`config.mk`:
```
export PLATFORM = ihp-sg13g2
export DESIGN_NAME = hazard_ctrl_unit_flat
export DESIGN_NICKNAME = d
export VERILOG_FILES = /design/src/rtl/hazard_ctrl_unit_pkg.sv /design/src/rtl/hazard_ctrl_unit_if.sv /design/src/rtl/hazard_ctrl_unit.sv /design/src/flat_wrapper.sv
export SDC_FILE = /design/constraint.sdc
export NUM_CORES = 1
export LEC_CHECK = 0
export BUFFER_PORTS_ARGS = -buffer_cell sg13g2_buf_2
export CAP_MARGIN = 20
export CORE_MARGIN = 20
export CORE_UTILIZATION = 30
export DETAILED_ROUTE_END_ITERATION = 16
export GPL_TIMING_DRIVEN = 0
export PLACE_DENSITY_LB_ADDON = 0.08
export SYNTH_ARGS = -nofsm -noshare
export SYNTH_HDL_FRONTEND = slang
export SYNTH_SLANG_ARGS = --single-unit
```
`constraint.sdc`:
```
create_clock -name clock -period 1.8 [get_ports clock]
set_clock_uncertainty 0.1 [all_clocks]
set_input_delay 0.36 -clock clock [delete_from_list [all_inputs] [get_ports clock]]
set_output_delay 0.36 -clock clock [all_outputs]
set_load 0.02 [all_outputs]
```
`src/rtl/hazard_ctrl_unit_pkg.sv`:
```
// Shared encodings for the pipeline hazard/control sequencer: FSM states,
// PC-load select codes, the NOP opcode and the per-state output decode.
package hazard_ctrl_unit_pkg;

    typedef enum logic [3:0] {
        S_RUN      = 4'd0,
        S_FSTALL   = 4'd1,
        S_DSTALL   = 4'd2,
        S_RET_WAIT = 4'd3,
        S_RET_LOAD = 4'd4,
        S_INT_LOAD = 4'd5,
        S_HALT     = 4'd6
    } state_t;

    typedef enum logic [1:0] {
        PCSEL_INC = 2'b00,
        PCSEL_INT = 2'b01,
        PCSEL_RET = 2'b10
    } pcsel_t;

    localparam logic [31:0] NOP_OPCODE = 32'h0000_0000;

    // Registered control word; 'normal' means the stalls follow the live requests.
    typedef struct packed {
        logic   normal;
        logic   stall_fetch;
        logic   stall_decode;
        pcsel_t pc_sel;
        logic   inst_sel;
    } ctrl_t;

    function automatic ctrl_t decode_outputs(state_t s);
        ctrl_t c;
        c = '{normal: 1'b1, stall_fetch: 1'b0, stall_decode: 1'b0,
              pc_sel: PCSEL_INC, inst_sel: 1'b0};
        case (s)
            S_RET_WAIT: c = '{1'b0, 1'b1, 1'b0, PCSEL_INC, 1'b1};
            S_RET_LOAD: c = '{1'b0, 1'b0, 1'b0, PCSEL_RET, 1'b1};
            S_INT_LOAD: c = '{1'b0, 1'b0, 1'b0, PCSEL_INT, 1'b1};
            S_HALT:     c = '{1'b0, 1'b1, 1'b1, PCSEL_INC, 1'b1};
            default:    ;
        endcase
        return c;
    endfunction

endpackage

```
`src/rtl/hazard_ctrl_unit_if.sv`:
```
// Event/control bundle between the datapath and the hazard sequencer.
// 'ret' carries the return-detected event (return is a reserved word).
interface hazard_ctrl_unit_if #(
    parameter int PC_WIDTH   = 16,
    parameter int INST_WIDTH = 32
);
    logic                  ret;
    logic                  halt;
    logic                  fetch_stl_req;
    logic                  dec_stl_req;
    logic                  interrupt;
    logic [PC_WIDTH-1:0]   interrupt_vector_address;

    logic                  stall_fetch;
    logic                  stall_decode;
    logic [1:0]            prog_cntr_load_sel;
    logic                  inst_word_sel;
    logic [INST_WIDTH-1:0] new_inst_word;
    logic [PC_WIDTH-1:0]   prog_cntr_int_addr;
    logic [3:0]            state;

    modport master (
        output ret, halt, fetch_stl_req, dec_stl_req, interrupt, interrupt_vector_address,
        input  stall_fetch, stall_decode, prog_cntr_load_sel, inst_word_sel,
               new_inst_word, prog_cntr_int_addr, state
    );

    modport slave (
        input  ret, halt, fetch_stl_req, dec_stl_req, interrupt, interrupt_vector_address,
        output stall_fetch, stall_decode, prog_cntr_load_sel, inst_word_sel,
               new_inst_word, prog_cntr_int_addr, state
    );
endinterface

```
`src/rtl/hazard_ctrl_unit.sv`:
```
// Pipeline hazard/control sequencer: turns stall, return, halt and interrupt
// events into fetch/decode stalls, PC-load selection and NOP injection.
module hazard_ctrl_unit
    import hazard_ctrl_unit_pkg::*;
#(
    parameter int                    PC_WIDTH         = 16,
    parameter int                    INST_WIDTH       = 32,
    parameter logic [INST_WIDTH-1:0] NOP_WORD         = INST_WIDTH'(NOP_OPCODE),
    parameter int                    RET_FLUSH_CYCLES = 3
) (
    input  logic              clock,
    input  logic              nreset,
    hazard_ctrl_unit_if.slave bus
);

    localparam int CNT_W = (RET_FLUSH_CYCLES > 1) ? $clog2(RET_FLUSH_CYCLES) : 1;
    localparam logic [CNT_W-1:0] CNT_INIT = CNT_W'(RET_FLUSH_CYCLES - 1);

    state_t              state_q, state_d;
    logic [CNT_W-1:0]    cnt_q, cnt_d;
    logic                pend_q, pend_d;
    logic [PC_WIDTH-1:0] vec_q, vec_d;
    ctrl_t               ctrl_q;

    // NOTE: every always_comb target gets a default first so no path infers a latch.
    always_comb begin
        state_d = state_q;
        cnt_d   = cnt_q;
        pend_d  = pend_q;
        vec_d   = vec_q;
        case (state_q)
            S_RUN, S_FSTALL, S_DSTALL: begin
                if (bus.interrupt) begin
                    state_d = S_INT_LOAD;
                    vec_d   = bus.interrupt_vector_address;
                end else if (bus.halt) begin
                    state_d = S_HALT;
                end else if (bus.ret) begin
                    state_d = S_RET_WAIT;
                    cnt_d   = CNT_INIT;
                end else if (bus.dec_stl_req) begin
                    state_d = S_DSTALL;
                end else if (bus.fetch_stl_req) begin
                    state_d = S_FSTALL;
                end else begin
                    state_d = S_RUN;
                end
            end
            S_RET_WAIT: begin
                // The return flush is not abortable; an interrupt is parked until it finishes.
                if (bus.interrupt) begin
                    pend_d = 1'b1;
                    vec_d  = bus.interrupt_vector_address;
                end
                if (cnt_q == '0) begin
                    state_d = S_RET_LOAD;
                end else begin
                    cnt_d = cnt_q - CNT_W'(1);
                end
            end
            S_RET_LOAD: state_d = pend_q ? S_INT_LOAD : S_RUN;
            S_INT_LOAD: begin
                pend_d  = 1'b0;
                state_d = S_RUN;
            end
            S_HALT: begin
                if (bus.interrupt) begin
                    state_d = S_INT_LOAD;
                    vec_d   = bus.interrupt_vector_address;
                end
            end
            default: state_d = S_RUN;
        endcase
    end

    // NOTE: sequential state uses non-blocking assignments so all registers update together.
    always_ff @(posedge clock) begin
        if (!nreset) begin
            state_q <= S_RUN;
            cnt_q   <= '0;
            pend_q  <= 1'b0;
            vec_q   <= '0;
            ctrl_q  <= decode_outputs(S_RUN);
        end else begin
            state_q <= state_d;
            cnt_q   <= cnt_d;
            pend_q  <= pend_d;
            vec_q   <= vec_d;
            ctrl_q  <= decode_outputs(state_d);
        end
    end

    // Normal-group stalls pass the live requests straight through with no latency.
    assign bus.stall_fetch        = ctrl_q.normal ? (bus.fetch_stl_req | bus.dec_stl_req)
                                                  : ctrl_q.stall_fetch;
    assign bus.stall_decode       = ctrl_q.normal ? bus.dec_stl_req : ctrl_q.stall_decode;
    assign bus.prog_cntr_load_sel = ctrl_q.pc_sel;
    assign bus.inst_word_sel      = ctrl_q.inst_sel;
    assign bus.new_inst_word      = NOP_WORD;
    assign bus.prog_cntr_int_addr = vec_q;
    assign bus.state              = state_q;

endmodule

```
`src/flat_wrapper.sv`:
```
// flat-port wrapper written by rule: the top's interface ports become plain ports
module hazard_ctrl_unit_flat import hazard_ctrl_unit_pkg::*;
#(
    parameter int                    PC_WIDTH         = 16,
    parameter int                    INST_WIDTH       = 32,
    parameter logic [INST_WIDTH-1:0] NOP_WORD         = INST_WIDTH'(NOP_OPCODE),
    parameter int                    RET_FLUSH_CYCLES = 3
)
  (clock, nreset, bus_ret, bus_halt, bus_fetch_stl_req, bus_dec_stl_req, bus_interrupt, bus_interrupt_vector_address, bus_stall_fetch, bus_stall_decode, bus_prog_cntr_load_sel, bus_inst_word_sel, bus_new_inst_word, bus_prog_cntr_int_addr, bus_state);
  hazard_ctrl_unit_if #(.PC_WIDTH(PC_WIDTH), .INST_WIDTH(INST_WIDTH)) bus_i ();
  input  logic clock;
  input  logic nreset;
  input wire logic [$bits(bus_i.ret)-1:0] bus_ret;
  input wire logic [$bits(bus_i.halt)-1:0] bus_halt;
  input wire logic [$bits(bus_i.fetch_stl_req)-1:0] bus_fetch_stl_req;
  input wire logic [$bits(bus_i.dec_stl_req)-1:0] bus_dec_stl_req;
  input wire logic [$bits(bus_i.interrupt)-1:0] bus_interrupt;
  input wire logic [$bits(bus_i.interrupt_vector_address)-1:0] bus_interrupt_vector_address;
  output wire logic [$bits(bus_i.stall_fetch)-1:0] bus_stall_fetch;
  output wire logic [$bits(bus_i.stall_decode)-1:0] bus_stall_decode;
  output wire logic [$bits(bus_i.prog_cntr_load_sel)-1:0] bus_prog_cntr_load_sel;
  output wire logic [$bits(bus_i.inst_word_sel)-1:0] bus_inst_word_sel;
  output wire logic [$bits(bus_i.new_inst_word)-1:0] bus_new_inst_word;
  output wire logic [$bits(bus_i.prog_cntr_int_addr)-1:0] bus_prog_cntr_int_addr;
  output wire logic [$bits(bus_i.state)-1:0] bus_state;
  assign bus_i.ret = bus_ret;
  assign bus_i.halt = bus_halt;
  assign bus_i.fetch_stl_req = bus_fetch_stl_req;
  assign bus_i.dec_stl_req = bus_dec_stl_req;
  assign bus_i.interrupt = bus_interrupt;
  assign bus_i.interrupt_vector_address = bus_interrupt_vector_address;
  assign bus_stall_fetch = bus_i.stall_fetch;
  assign bus_stall_decode = bus_i.stall_decode;
  assign bus_prog_cntr_load_sel = bus_i.prog_cntr_load_sel;
  assign bus_inst_word_sel = bus_i.inst_word_sel;
  assign bus_new_inst_word = bus_i.new_inst_word;
  assign bus_prog_cntr_int_addr = bus_i.prog_cntr_int_addr;
  assign bus_state = bus_i.state;
  hazard_ctrl_unit #(.PC_WIDTH(PC_WIDTH), .INST_WIDTH(INST_WIDTH), .NOP_WORD(NOP_WORD), .RET_FLUSH_CYCLES(RET_FLUSH_CYCLES)) u_core (.clock(clock), .nreset(nreset), .bus(bus_i));
endmodule
```
Yosys cells after proc, flatten, opt, wreduce, memory -nomap -nowiden

Index checks and enable logic that the tools add are counted.

Input port bits: 23
Logic and storage cells: 54
Flip-flop bits (word level): 29
Output and inout port bits: 57

Bitwise logic cells: 1
Reductions and logical operators: 9
Add/sub/neg operators: 1
Equal/unequal tests: 15
Multiplexer cells: 19

Operators by type and width:

| cell                                             | count |
|---|---|
| == test 4 x 3 -> 1 bit, second input constant    | 6 |
| 2-to-1 mux 4 bit                                 | 6 |
| one-hot mux 6 bit (4 select lines)               | 1 |
| one-hot mux 4 bit (4 select lines)               | 1 |
| == test 4 x 2 -> 1 bit, second input constant    | 3 |
| != test 2 bit, second input constant             | 5 |
| 2-to-1 mux 2 bit                                 | 4 |
| AND reduction 5 bit                              | 1 |
| OR reduction 5 bit                               | 1 |
| == test 4 x 1 -> 1 bit, second input constant    | 1 |
| zero test 4 bit                                  | 1 |
| 2-to-1 mux 1 bit                                 | 4 |
| one-hot mux 2 bit (2 select lines)               | 1 |
| AND reduction 2 bit                              | 2 |
| nonzero test 2 bit                               | 2 |
| 2-to-1 mux 3 bit                                 | 1 |
| OR reduction 3 bit                               | 1 |
| zero test 2 bit                                  | 1 |
| one-hot mux 1 bit (2 select lines)               | 1 |
| subtractor 2 x 1 -> 2 bit, second input constant | 1 |
| bitwise OR 1 bit                                 | 1 |

Depth between registers and ports, before layout

Gate-level depths: netlist of run 1.

Depth in word-level cells: 8
Gate-level depth with buffers: 6
Depth with buffers taken out: 5

Worst setup path after synthesis of run 1

Ideal clock, no wire load.

Path type: input to register
Start point: in bus_halt
End point: reg u_core.ctrl_q[5] in the netlist's numbering
Setup time: 0.128 ns
Stages on the path: 5
Path slack: 0.631 ns
Arrival time: 0.941 ns
Required time: 1.572 ns
Path buffers: 0
Cells stage by stage: or4_1 -> and3_1 -> o21ai_1 -> inv_2 -> a22oi_1

Cells in the longest elaborated chain, start to end: 5
Elaborated cells on any way between the ends: 8
Classes of those cells: eq/ne (4); mux (4)

Ends and longest elaborated chain:

| item                                                                    | line                       | RTL |
|---|---|---|
| from (decl)                                                             | flat_wrapper.sv:14         | `input wire logic [$bits(bus_i.halt)-1:0] bus_halt;` |
| 2-to-1 mux 4 bit *                                                      | hazard_ctrl_unit.sv:36     | `end else if (bus.halt) begin` |
| 2-to-1 mux 4 bit *                                                      | hazard_ctrl_unit.sv:33     | `if (bus.interrupt) begin` |
| one-hot mux 4 bit (4 select lines) *                                    | hazard_ctrl_unit.sv:31     | `case (state_q)` |
| == test 4 x 3 -> 1 bit / == test 4 x 2 -> 1 bit (equally long branches) | hazard_ctrl_unit_pkg.sv:36 | `case (s)` |
| one-hot mux 6 bit (4 select lines) *                                    | hazard_ctrl_unit_pkg.sv:36 |  |
| to (signal assigned)                                                    | hazard_ctrl_unit.sv:83     | `ctrl_q <= decode_outputs(S_RUN);` |
| to (signal assigned)                                                    | hazard_ctrl_unit.sv:89     | `ctrl_q <= decode_outputs(state_d);` |
| to (decl)                                                               | hazard_ctrl_unit.sv:23     | `ctrl_t ctrl_q;` |

Mark *: on every way between the ends. The rest lies on a longest branch, timed or not.
A chain may end at the register's enable or synchronous reset.

Final worst setup path of run 1

Start point: reg u_core.state_q[1] (netlist: u_core.bus.state[1])
End point: reg u_core.vec_q[0] (netlist: u_core.bus.prog_cntr_int_addr[0])

Cells in the longest elaborated chain, start to end: 3
Elaborated cells on any way between the ends: 7
Classes of those cells: eq/ne (4); reduce/logical (3)

Ends and longest elaborated chain:

| item                                                 | line                   | RTL |
|---|---|---|
| from (decl)                                          | hazard_ctrl_unit.sv:19 | `state_t state_q, state_d;` |
| from (signal assigned)                               | hazard_ctrl_unit.sv:85 | `state_q <= state_d;` |
| == test 4 x 1 -> 1 bit, or another cell as far along | hazard_ctrl_unit.sv:31 |  |
| OR reduction 5 bit (no source line) *                | --                     |  |
| AND reduction 2 bit (no source line) *               | --                     |  |
| to (signal assigned)                                 | hazard_ctrl_unit.sv:88 | `vec_q <= vec_d;` |
| to (decl)                                            | hazard_ctrl_unit.sv:22 | `logic [PC_WIDTH-1:0] vec_q, vec_d;` |

Marked as above.

==> results of run 1 <==
[report_power, final]
group	total [mW]	internal [mW]	switching [mW]
registers	0.915	0.899	0.0152
clock network	0.232	0.103	0.129
logic	0.265	0.112	0.153
[kinds of logic after synthesis]
group / share of synthesized area, %
AO/OA/AOI/OAI: 12.0
AND/OR/NAND/NOR: 21.9
flip-flops: 50.7
buffers and inverters: 14.2
other: 0.537
multiplexers: 0.671
[registers in the layout, indices dropped and copies added, names as in the netlist]
| name | cells |
|---|---|
| u_core.pend_q | 1 |
| u_core.cnt_q | 2 |
| u_core.bus.prog_cntr_int_addr | 16 |
| u_core.bus.state | 3 |
| u_core.bus.prog_cntr_load_sel | 2 |
| u_core.ctrl_q | 3 |
| u_core.bus.inst_word_sel | 1 |
[worst max-delay path, cell delays in order, from the launching register on]
cell	delay (ns)
dfrbpq_1	0.21
buf_8	0.08
buf_1	0.14
nand2b_1	0.10
a21oi_1	0.19
buf_1	0.14
buf_1	0.18
nand2_1	0.09
a21oi_1	0.08
[synth_stat cells]
master / number / share of area [%]
nor2_1: 8 / 2.1
or4_1: 2 / 1.1
a221oi_1: 2 / 1.1
nor4_2: 2 / 1.6
nor3_2: 1 / 0.60
tiehi: 1 / 0.27
buf_8: 2 / 1.7
nand3b_1: 2 / 0.94
o21ai_1: 9 / 3.0
buf_1: 40 / 11
nor3_1: 1 / 0.34
nand2b_1: 20 / 6.7
dfrbpq_1: 28 / 51
nand2_1: 19 / 5.1
a22oi_1: 3 / 1.2
nand3_1: 1 / 0.34
nor2_2: 1 / 0.40
or2_1: 4 / 1.3
tielo: 1 / 0.27
a21oi_1: 20 / 6.7
and2_1: 1 / 0.34
and3_1: 2 / 0.94
inv_1: 7 / 1.4
mux2_1: 1 / 0.67
inv_2: 1 / 0.27
[worst max path at each step]
stage | endpoint | slack [ns] | startpoint
floorplan | u_core.ctrl_q[5]$_SDFF_PN1_ | 0.63 | bus_halt
global placement | u_core.ctrl_q[5]$_SDFF_PN1_ | 0.45 | bus_halt
detailed placement | u_core.bus.prog_cntr_int_addr[10]$_SDFFE_PN0P_ | 0.35 | u_core.bus.state[1]$_SDFF_PN0_
CTS | u_core.bus.prog_cntr_int_addr[10]$_SDFFE_PN0P_ | 0.33 | u_core.bus.state[1]$_SDFF_PN0_
global route | u_core.bus.prog_cntr_int_addr[0]$_SDFFE_PN0P_ | 0.18 | u_core.bus.state[1]$_SDFF_PN0_
finish | u_core.bus.prog_cntr_int_addr[0]$_SDFFE_PN0P_ | 0.36 | u_core.bus.state[1]$_SDFF_PN0_
[cells in the final DEF, fill, tap and decap left out]
cell       n
nand3b_1   2
nand2b_1  20
o21ai_1    9
inv_2      1
a21oi_1   20
nor2_2     1
nand3_1    1
and3_1     2
buf_8      2
tiehi     28
buf_4      5
nor2_1     8
buf_2     46
and2_1     1
nor3_2     1
mux2_1     1
or2_1      4
nor3_1     1
nand2_1   19
or4_1      2
buf_1     48
dfrbpq_1  28
tielo     33
inv_1      7
a221oi_1   2
nor4_2     2
a22oi_1    3
[per-stage QoR]
stage	setup slack, ns	instances	util, %	area, um2
after floorplan	0.631	238	-	3130
after global placement	0.449	284	41.4	3550
after detailed placement	0.350	292	42.0	3610
after CTS	0.326	297	42.9	3680
after global routing	0.185	297	42.9	3680
final	0.360	297	42.9	3680
[cell type report]
| cell class | count | area (um2) |
|---|---|---|
| Tie cell | 61 | 443 |
| Inverter | 8 | 45.4 |
| Clock buffer | 5 | 72.6 |
| Multi-Input combinational cell | 99 | 934 |
| Fill cell | 562 | 4900 |
| Sequential cell | 28 | 1370 |
| Timing Repair Buffer | 54 | 475 |
| Buffer | 42 | 337 |
[metal layers]
metal	vias to the layer above	GRT usage [%]
Metal4	0	0
Metal2	498	10.9
Metal5	-	0
Metal1	748	-
Metal3	4	7.87
==> run metrics, run 1 <==
total wire length=5.90 mm; Endpoint, Worst Hold=u_core.bus.prog_cntr_int_addr[14]$_SDFFE_PN0P_; Worst Reg2Reg Path Length in Cells=8; Hold Crit Depth=2; post_cts resized=0; Critical Path AT=1.41 ns; status=completed; TritonCTS Buffers=5; Hold Fails Final Rpt=0; HPWL after detailed placement=4.96 mm; pwr/cell area=roughly 380 nW/um2; max-fanout violation count=0; Netlist cell types=25; setup violators final=0; H-tree Lvls=2; uppermost layer routed=Metal4; Pleak=approximately 310 nW; HP Start=u_core.bus.prog_cntr_int_addr[14]$_SDFFE_PN0P_; GRT Total Usage=4.61%; Placer Congestion=0.537; Crit Path Max Fanout=8; clock sink count=28; Area Growth Syn to Fin=36.1%; f_max=695 MHz; Avg Inst Size Synth=15.1 um2; Power, Total=1.41 mW; TAP cells=0; Yosys warning count=1; core box area=8580 um2; Final Hold Slack=0.205 ns; capturing point of the worst reg2reg path=u_core.bus.prog_cntr_int_addr[0]$_SDFFE_PN0P_; synthesized instance count=179; vias in the first global route=1345; sequential cell area fraction in the yosys report=50.7%; Worst setup EP type=flop; pin count of the biggest net entering global routing=9; die area=18200 um2; nets=322; min Tclk post-route=1.44 ns; Metal2 WL=3.07 mm; initial antenna violation count=0; CTS tree=built; Slew headroom=88.2%; Min-Delay Path Class=reg2reg; postcts setup bufs=0; synthesized area=2700 um2; worst slew pin tran=0.296 ns; DIE WIDTH=~130 um; R2R Path Start=u_core.bus.state[1]$_SDFF_PN0_; VDD IR max=~2100 uV; Routed WL per cell=roughly 20 um; gr ovfl total=0; max cap viols=0; Worst-path clk slew=~0.050 ns; first-pass GRT wire length=8.83 mm; port bufs=46; Die H=135 um; Crit Path Category=reg2reg; I/O pins=80; cts hold-fix bufs=0; RSZ-0062 raised after global routing=no; later-pin clock latency in the skew report=0.20 ns; initial DRC count=28; DR DRC count=0; TNS Setup=0 ns; Initial Util=31.5%; period utilization=80.0%; Req. time, crit path=roughly 1.8 ns; Rows=24; DR WL Metal4=8 um; Pre-antenna DRT Iters=4; r2r setup slk=~0.36 ns; startpoint types=flop; clk root buf=buf_4; routed vias/inst=4.21; Metal3 wire len=roughly 2.8 mm; CTS max path bufs=2; max-slew violations=0; # diodes=0; Synth Register Bits=28; via count=1250; antenna-violating nets left=0; layout cell share with drive strength beyond 1=about 20%
(Power assumes the default switching activity.)
==> inputs of run 2 (changes only) <==
==> constraint.sdc (replaced) <==
create_clock -name clock -period 1.25 [get_ports clock]
set_clock_uncertainty 0.1 [all_clocks]
set_input_delay 0.25 -clock clock [delete_from_list [all_inputs] [get_ports clock]]
set_output_delay 0.25 -clock clock [all_outputs]
set_load 0.02 [all_outputs]
==> run metrics, run 2 (synthesis gave the netlist of run 1 again) <==
status=completed; total placed cells including tap cells=approximately 290; max FFs per register=16; Min-Delay Path Class=in2reg; Hold Fails Final Rpt=0; GRT Total Usage=4.68%; HPWL after detailed placement=a little under 5 mm; period utilization=95.3%; I/O pins=80; CP Buf/Inv Count=3; antenna-violating nets left=0; Worst-path clk slew=0.05 ns; Final Hold Slack=0.116 ns; core box area=8580 um2; capturing point of the worst reg2reg path=u_core.bus.prog_cntr_load_sel[0]$_SDFF_PN0_; Pre-antenna DRT Iters=4; via count=1286; worst slew pin tran=roughly 0.24 ns; Metal2 WL=around 3.2 mm; Hold Crit Depth=3; GR Util Metal2=11.0%; Area Growth Syn to Fin=40.3%; Endpoint, Worst Hold=u_core.bus.prog_cntr_int_addr[14]$_SDFFE_PN0P_; DR WL Metal4=2 um; routed vias/inst=4.23; HP Start=bus_interrupt_vector_address[14]; grt Metal4 use=0%; Req. time, crit path=1.21 ns; crit path cell chain=buf_8, nand3b_1, buf_4, nor2_2, nor4_2, buf_8, nor4_2; r2r setup slk=0.06 ns; TAP cells=0; R2R Path Start=u_core.bus.state[2]$_SDFF_PN0_; layout cell share with drive strength beyond 1=23.0%; Crit Path Category=reg2reg; vias in the first global route=1375; Worst path max stage delay=0.21 ns; clock sink count=28; max-fanout violation count=0; nets=329; Rows=24; Cell Count, Final, Fillers Out=approximately 300; # diodes=0; die area=around 18000 um2; clk root buf=buf_4; port bufs=46; total wire length=6.05 mm; initial DRC count=36; Placer Congestion=about 0.54; TritonCTS Buffers=5; Initial Util=31.5%; Worst setup EP type=flop; commonest non-fill, non-tap cell in the layout=buf_2; startpoint types=flop; max-slew violations=0; min Tclk post-route=about 1.2 ns; most used routing layer=Metal2; commonest cells after routing, fill and taps aside=49 x buf_2, 47 x buf_1, 33 x tielo; Power, Total=around 2.1 mW; DR DRC count=0; f_max=840 MHz; CTS max path bufs=2; DIE WIDTH=135 um; Worst Reg2Reg Path Length in Cells=7; Critical Path AT=between 1 and 1.5 ns; VDD IR max=2990 uV; final instance area=3790 um2; TNS Setup=0 ns; placed inst area=around 3600 um2; CTS tree=built; Routed WL per cell=between 15 and 20 um; CP max-delay cell=dfrbpq_2; Crit Path Max Fanout=8; Slew headroom=between 90% and 100%; max cap viols=0; Pleak=310 nW; pwr/cell area=546 nW/um2; gr ovfl total=0; first-pass GRT wire length=8.99 mm; Crit path max-delay family=simple AND/OR/NAND/NOR gates; setup violators final=0; later-pin clock latency in the skew report=approximately 0.2 ns; initial antenna violation count=0; GR Layer Usage Metal3=about 8%; pin count of the biggest net entering global routing=9; Die H=135 um; H-tree Lvls=2; Metal3 wire len=2.88 mm
## run 2: changes by cell type in the layout (fill, tap and decap cells not counted), sizes merged
cell,delta
buf,+7
## run 2: final cells by class
type,count,area (um2)
Timing Repair Buffer,63,622
Buffer,40,292
Inverter,8,45.4
Multi-Input combinational cell,99,940
Clock buffer,5,72.6
Tie cell,61,443
Sequential cell,28,1380
Fill cell,557,4790
## run 2: report_power, final
group          internal (mW)  switching (mW)
clock                  0.148           0.188
sequential              1.30          0.0239
combinational          0.186           0.226
## run 2: worst register-to-register path: cells and delay by family, from the launching register on
family / cells / stage delay [ns]
and+or+nand+nor: 4 / 0.45
DFF: 1 / 0.21
buffers and inverters: 3 / 0.28
## run 2: worst max path at each step
stage	to	slack (ns)	cells past startpoint	startpoint
6_report	u_core.bus.prog_cntr_load_sel[0]$_SDFF_PN0_	0.06	7	u_core.bus.state[2]$_SDFF_PN0_
2_1_floorplan	u_core.bus.prog_cntr_load_sel[0]$_SDFF_PN0_	0.10	5	u_core.bus.state[2]$_SDFF_PN0_
3_3_place_gp	u_core.bus.prog_cntr_load_sel[0]$_SDFF_PN0_	-0.001	4	u_core.bus.state[0]$_SDFF_PN0_
5_1_grt	u_core.bus.prog_cntr_load_sel[0]$_SDFF_PN0_	-0.005	7	u_core.bus.state[2]$_SDFF_PN0_
3_5_place_dp	u_core.bus.prog_cntr_int_addr[10]$_SDFFE_PN0P_	-0.20	8	u_core.bus.state[1]$_SDFF_PN0_
4_1_cts	u_core.bus.prog_cntr_load_sel[0]$_SDFF_PN0_	0.01	8	u_core.bus.state[1]$_SDFF_PN0_
## run 2: per-layer routing
layer	part of all wire, %	vias to the layer above
Metal5	0	-
Metal3	48	2
Metal4	0.033	0
Metal2	52	524
Metal1	-	760
## run 2: what timing repair did
action                     4_1_cts  5_1_grt
setup buffers                    6        5
pin swaps                        7        6
hold buffers                     0        0
hold endpoints to repair         0        0
resized for setup               12        7
setup endpoints to repair       24       22
## run 2: per-stage QoR
step           util (%)  setup WS (ns)
6_report           44.2         0.0591
3_5_place_dp       42.0         -0.200
4_1_cts            43.8         0.0140
2_1_floorplan         -          0.104
3_3_place_gp       41.4       -0.00102
5_1_grt            44.2       -0.00482
==> inputs of run 3 (changes only) <==
==> constraint.sdc (replaced) <==
create_clock -name clock -period 1.1 [get_ports clock]
set_clock_uncertainty 0.1 [all_clocks]
set_input_delay 0.22 -clock clock [delete_from_list [all_inputs] [get_ports clock]]
set_output_delay 0.22 -clock clock [all_outputs]
set_load 0.02 [all_outputs]
==> run metrics, run 3 (synthesis gave the netlist of run 1 again) <==
Comb power frac=23.9%; TAP cells=0; Area Growth Syn to Fin=57.2%; final worst slack=-0.121 ns; Worst setup EP type=flop; Worst-path clk slew=about 0.050 ns; most used cell, CP=buf_2; Crit Path Max Fanout=5; CTS tree=built; initial DRC count=32; Pleak=291 nW; crit path cell chain=buf_8, buf_16, nand3b_1, buf_2, nor2_2, buf_1, buf_2, a22oi_1, o21ai_1; DR WL Metal4=13 um; routed vias/inst=4.13; commonest cells after routing, fill and taps aside=62 x buf_1, 53 x buf_2, 33 x tielo; Reg area=between 1000 and 1500 um2; die area=roughly 18000 um2; clk root buf=buf_4; CP Buf/Inv Count=5; pin count of the biggest net entering global routing=9; failing checks=negative setup slack; first-pass GRT wire length=around 9.5 mm; Min-Delay Path Class=in2reg; clock sink count=28; gr ovfl total=0; max-slew violations=0; max FFs per register=16; nets=351; core box area=8580 um2; H-tree Lvls=2; Pre-antenna DRT Iters=4; Slew headroom=88.1%; Metal2 WL=3.70 mm; period utilization=111%; Crit path max-delay family=buffers and inverters; CP max-delay cell=dfrbpq_2; Routed WL per cell=19.8 um; HPWL after detailed placement=4.97 mm; Crit Path Category=reg2reg; VDD IR max=4080 uV; total placed cells including tap cells=292; part of the power in registers=59.2%; I/O pins=80; Worst path max stage delay=0.20 ns; final instance area=4250 um2; layout cell share with drive strength beyond 1=30.7%; DR DRC count=0; startpoint types=flop; Die H=135 um; later-pin clock latency in the skew report=roughly 0.2 ns; Metal3 wire len=2.79 mm; placed inst area=3610 um2; Placer Congestion=0.533; Hold Fails Final Rpt=0; setup violators final=25; Clk pwr share=16.9%; min Tclk post-route=1.22 ns; switching power=0.551 mW; total wire length=6.51 mm; max cap viols=0; Rows=24; Req. time, crit path=1.07 ns; # diodes=0; dpl ws=-0.344 ns; status=finished, violations left; max-fanout violation count=0; fin util=49.5%; Fillers=about 530; DIE WIDTH=135 um; P_int=1.98 mW; via count=1359; Net Sw Frac=between 20% and 30%; f_max=between 800 and 900 MHz; RSZ-0062 raised after global routing=yes; CTS max path bufs=2; cts hold-fix bufs=0; antenna-violating nets left=0; port bufs=46; TNS Setup=-1.56 ns; initial antenna violation count=0; vias in the first global route=1410; Initial Util=31.5%; pwr/cell area=596 nW/um2; worst slew pin tran=0.299 ns; area of the multi-input gates=1030 um2; commonest non-fill, non-tap cell in the layout=buf_1; Cell Count, Final, Fillers Out=329; Critical Path AT=1.19 ns; GRT Total Usage=just under 5%; TritonCTS Buffers=5
-- run 3: power groups by stage --
| stage | logic [mW] | clock network, mW | registers [mW] |
|---|---|---|---|
| after floorplan | 0.256 | 0 | 1.55 |
| after global placement | 0.419 | 0 | 1.52 |
| after detailed placement | 0.434 | 0 | 1.52 |
| after CTS | 0.532 | 0.448 | 1.50 |
| after global routing | 0.658 | 0.479 | 1.50 |
| final | 0.606 | 0.428 | 1.50 |
-- run 3: layout make-up --
cell class	instances	area share (%)
multi-input combinational	99	24.3
buffer	39	7.09
sequential	28	32.4
inverter	8	1.07
clock buffer	8	2.22
tie	61	10.4
timing repair buffer	86	22.5
-- run 3: worst min-delay path, delay by kind of cell --
kind,cells,cell delay (ns)
AND/OR/NAND/NOR,1,0.03
AO/OA/AOI/OAI,1,0.05
buffers and inverters,1,0.06
-- run 3: stage by stage --
| stage | total power [mW] | hold slack [ns] |
|---|---|---|
| 6_report | 2.53 | 0.0852 |
| 5_1_grt | 2.64 | 0.0739 |
| 4_1_cts | 2.48 | 0.0750 |
| 3_5_place_dp | 1.95 | 0.194 |
| 3_3_place_gp | 1.94 | 0.194 |
| 2_1_floorplan | 1.81 | 0.199 |
-- run 3: path summary, 6_finish.rpt --
check / to / cells past startpoint / slack [ns] / start
hold reg to reg: u_core.bus.prog_cntr_int_addr[7]$_SDFFE_PN0P_ / 2 / 0.20 / u_core.bus.prog_cntr_int_addr[7]$_SDFFE_PN0P_
setup / recovery: u_core.cnt_q[0]$_SDFFE_PN0P_ / 9 / -0.12 / u_core.bus.state[2]$_SDFF_PN0_
hold / removal: u_core.bus.prog_cntr_int_addr[9]$_SDFFE_PN0P_ / 3 / 0.09 / bus_interrupt_vector_address[9]
setup reg to reg: u_core.cnt_q[0]$_SDFFE_PN0P_ / 9 / -0.12 / u_core.bus.state[2]$_SDFF_PN0_
-- run 3: routing by layer --
| layer | global-route usage [%] | up-vias | part of all wire (%) |
|---|---|---|---|
| Metal2 | 12.2 | 542 | 57 |
| Metal4 | 0 | 0 | 0.20 |
| Metal5 | 0 | - | 0 |
| Metal3 | 7.69 | 4 | 43 |
| Metal1 | - | 813 | - |
-- run 3: timing repair --
action                                  4_1_cts  5_1_grt
gates resized for setup                      30       34
pin swaps                                    15       26
endpoints found under the setup margin       27       27
setup buffers                                29       10
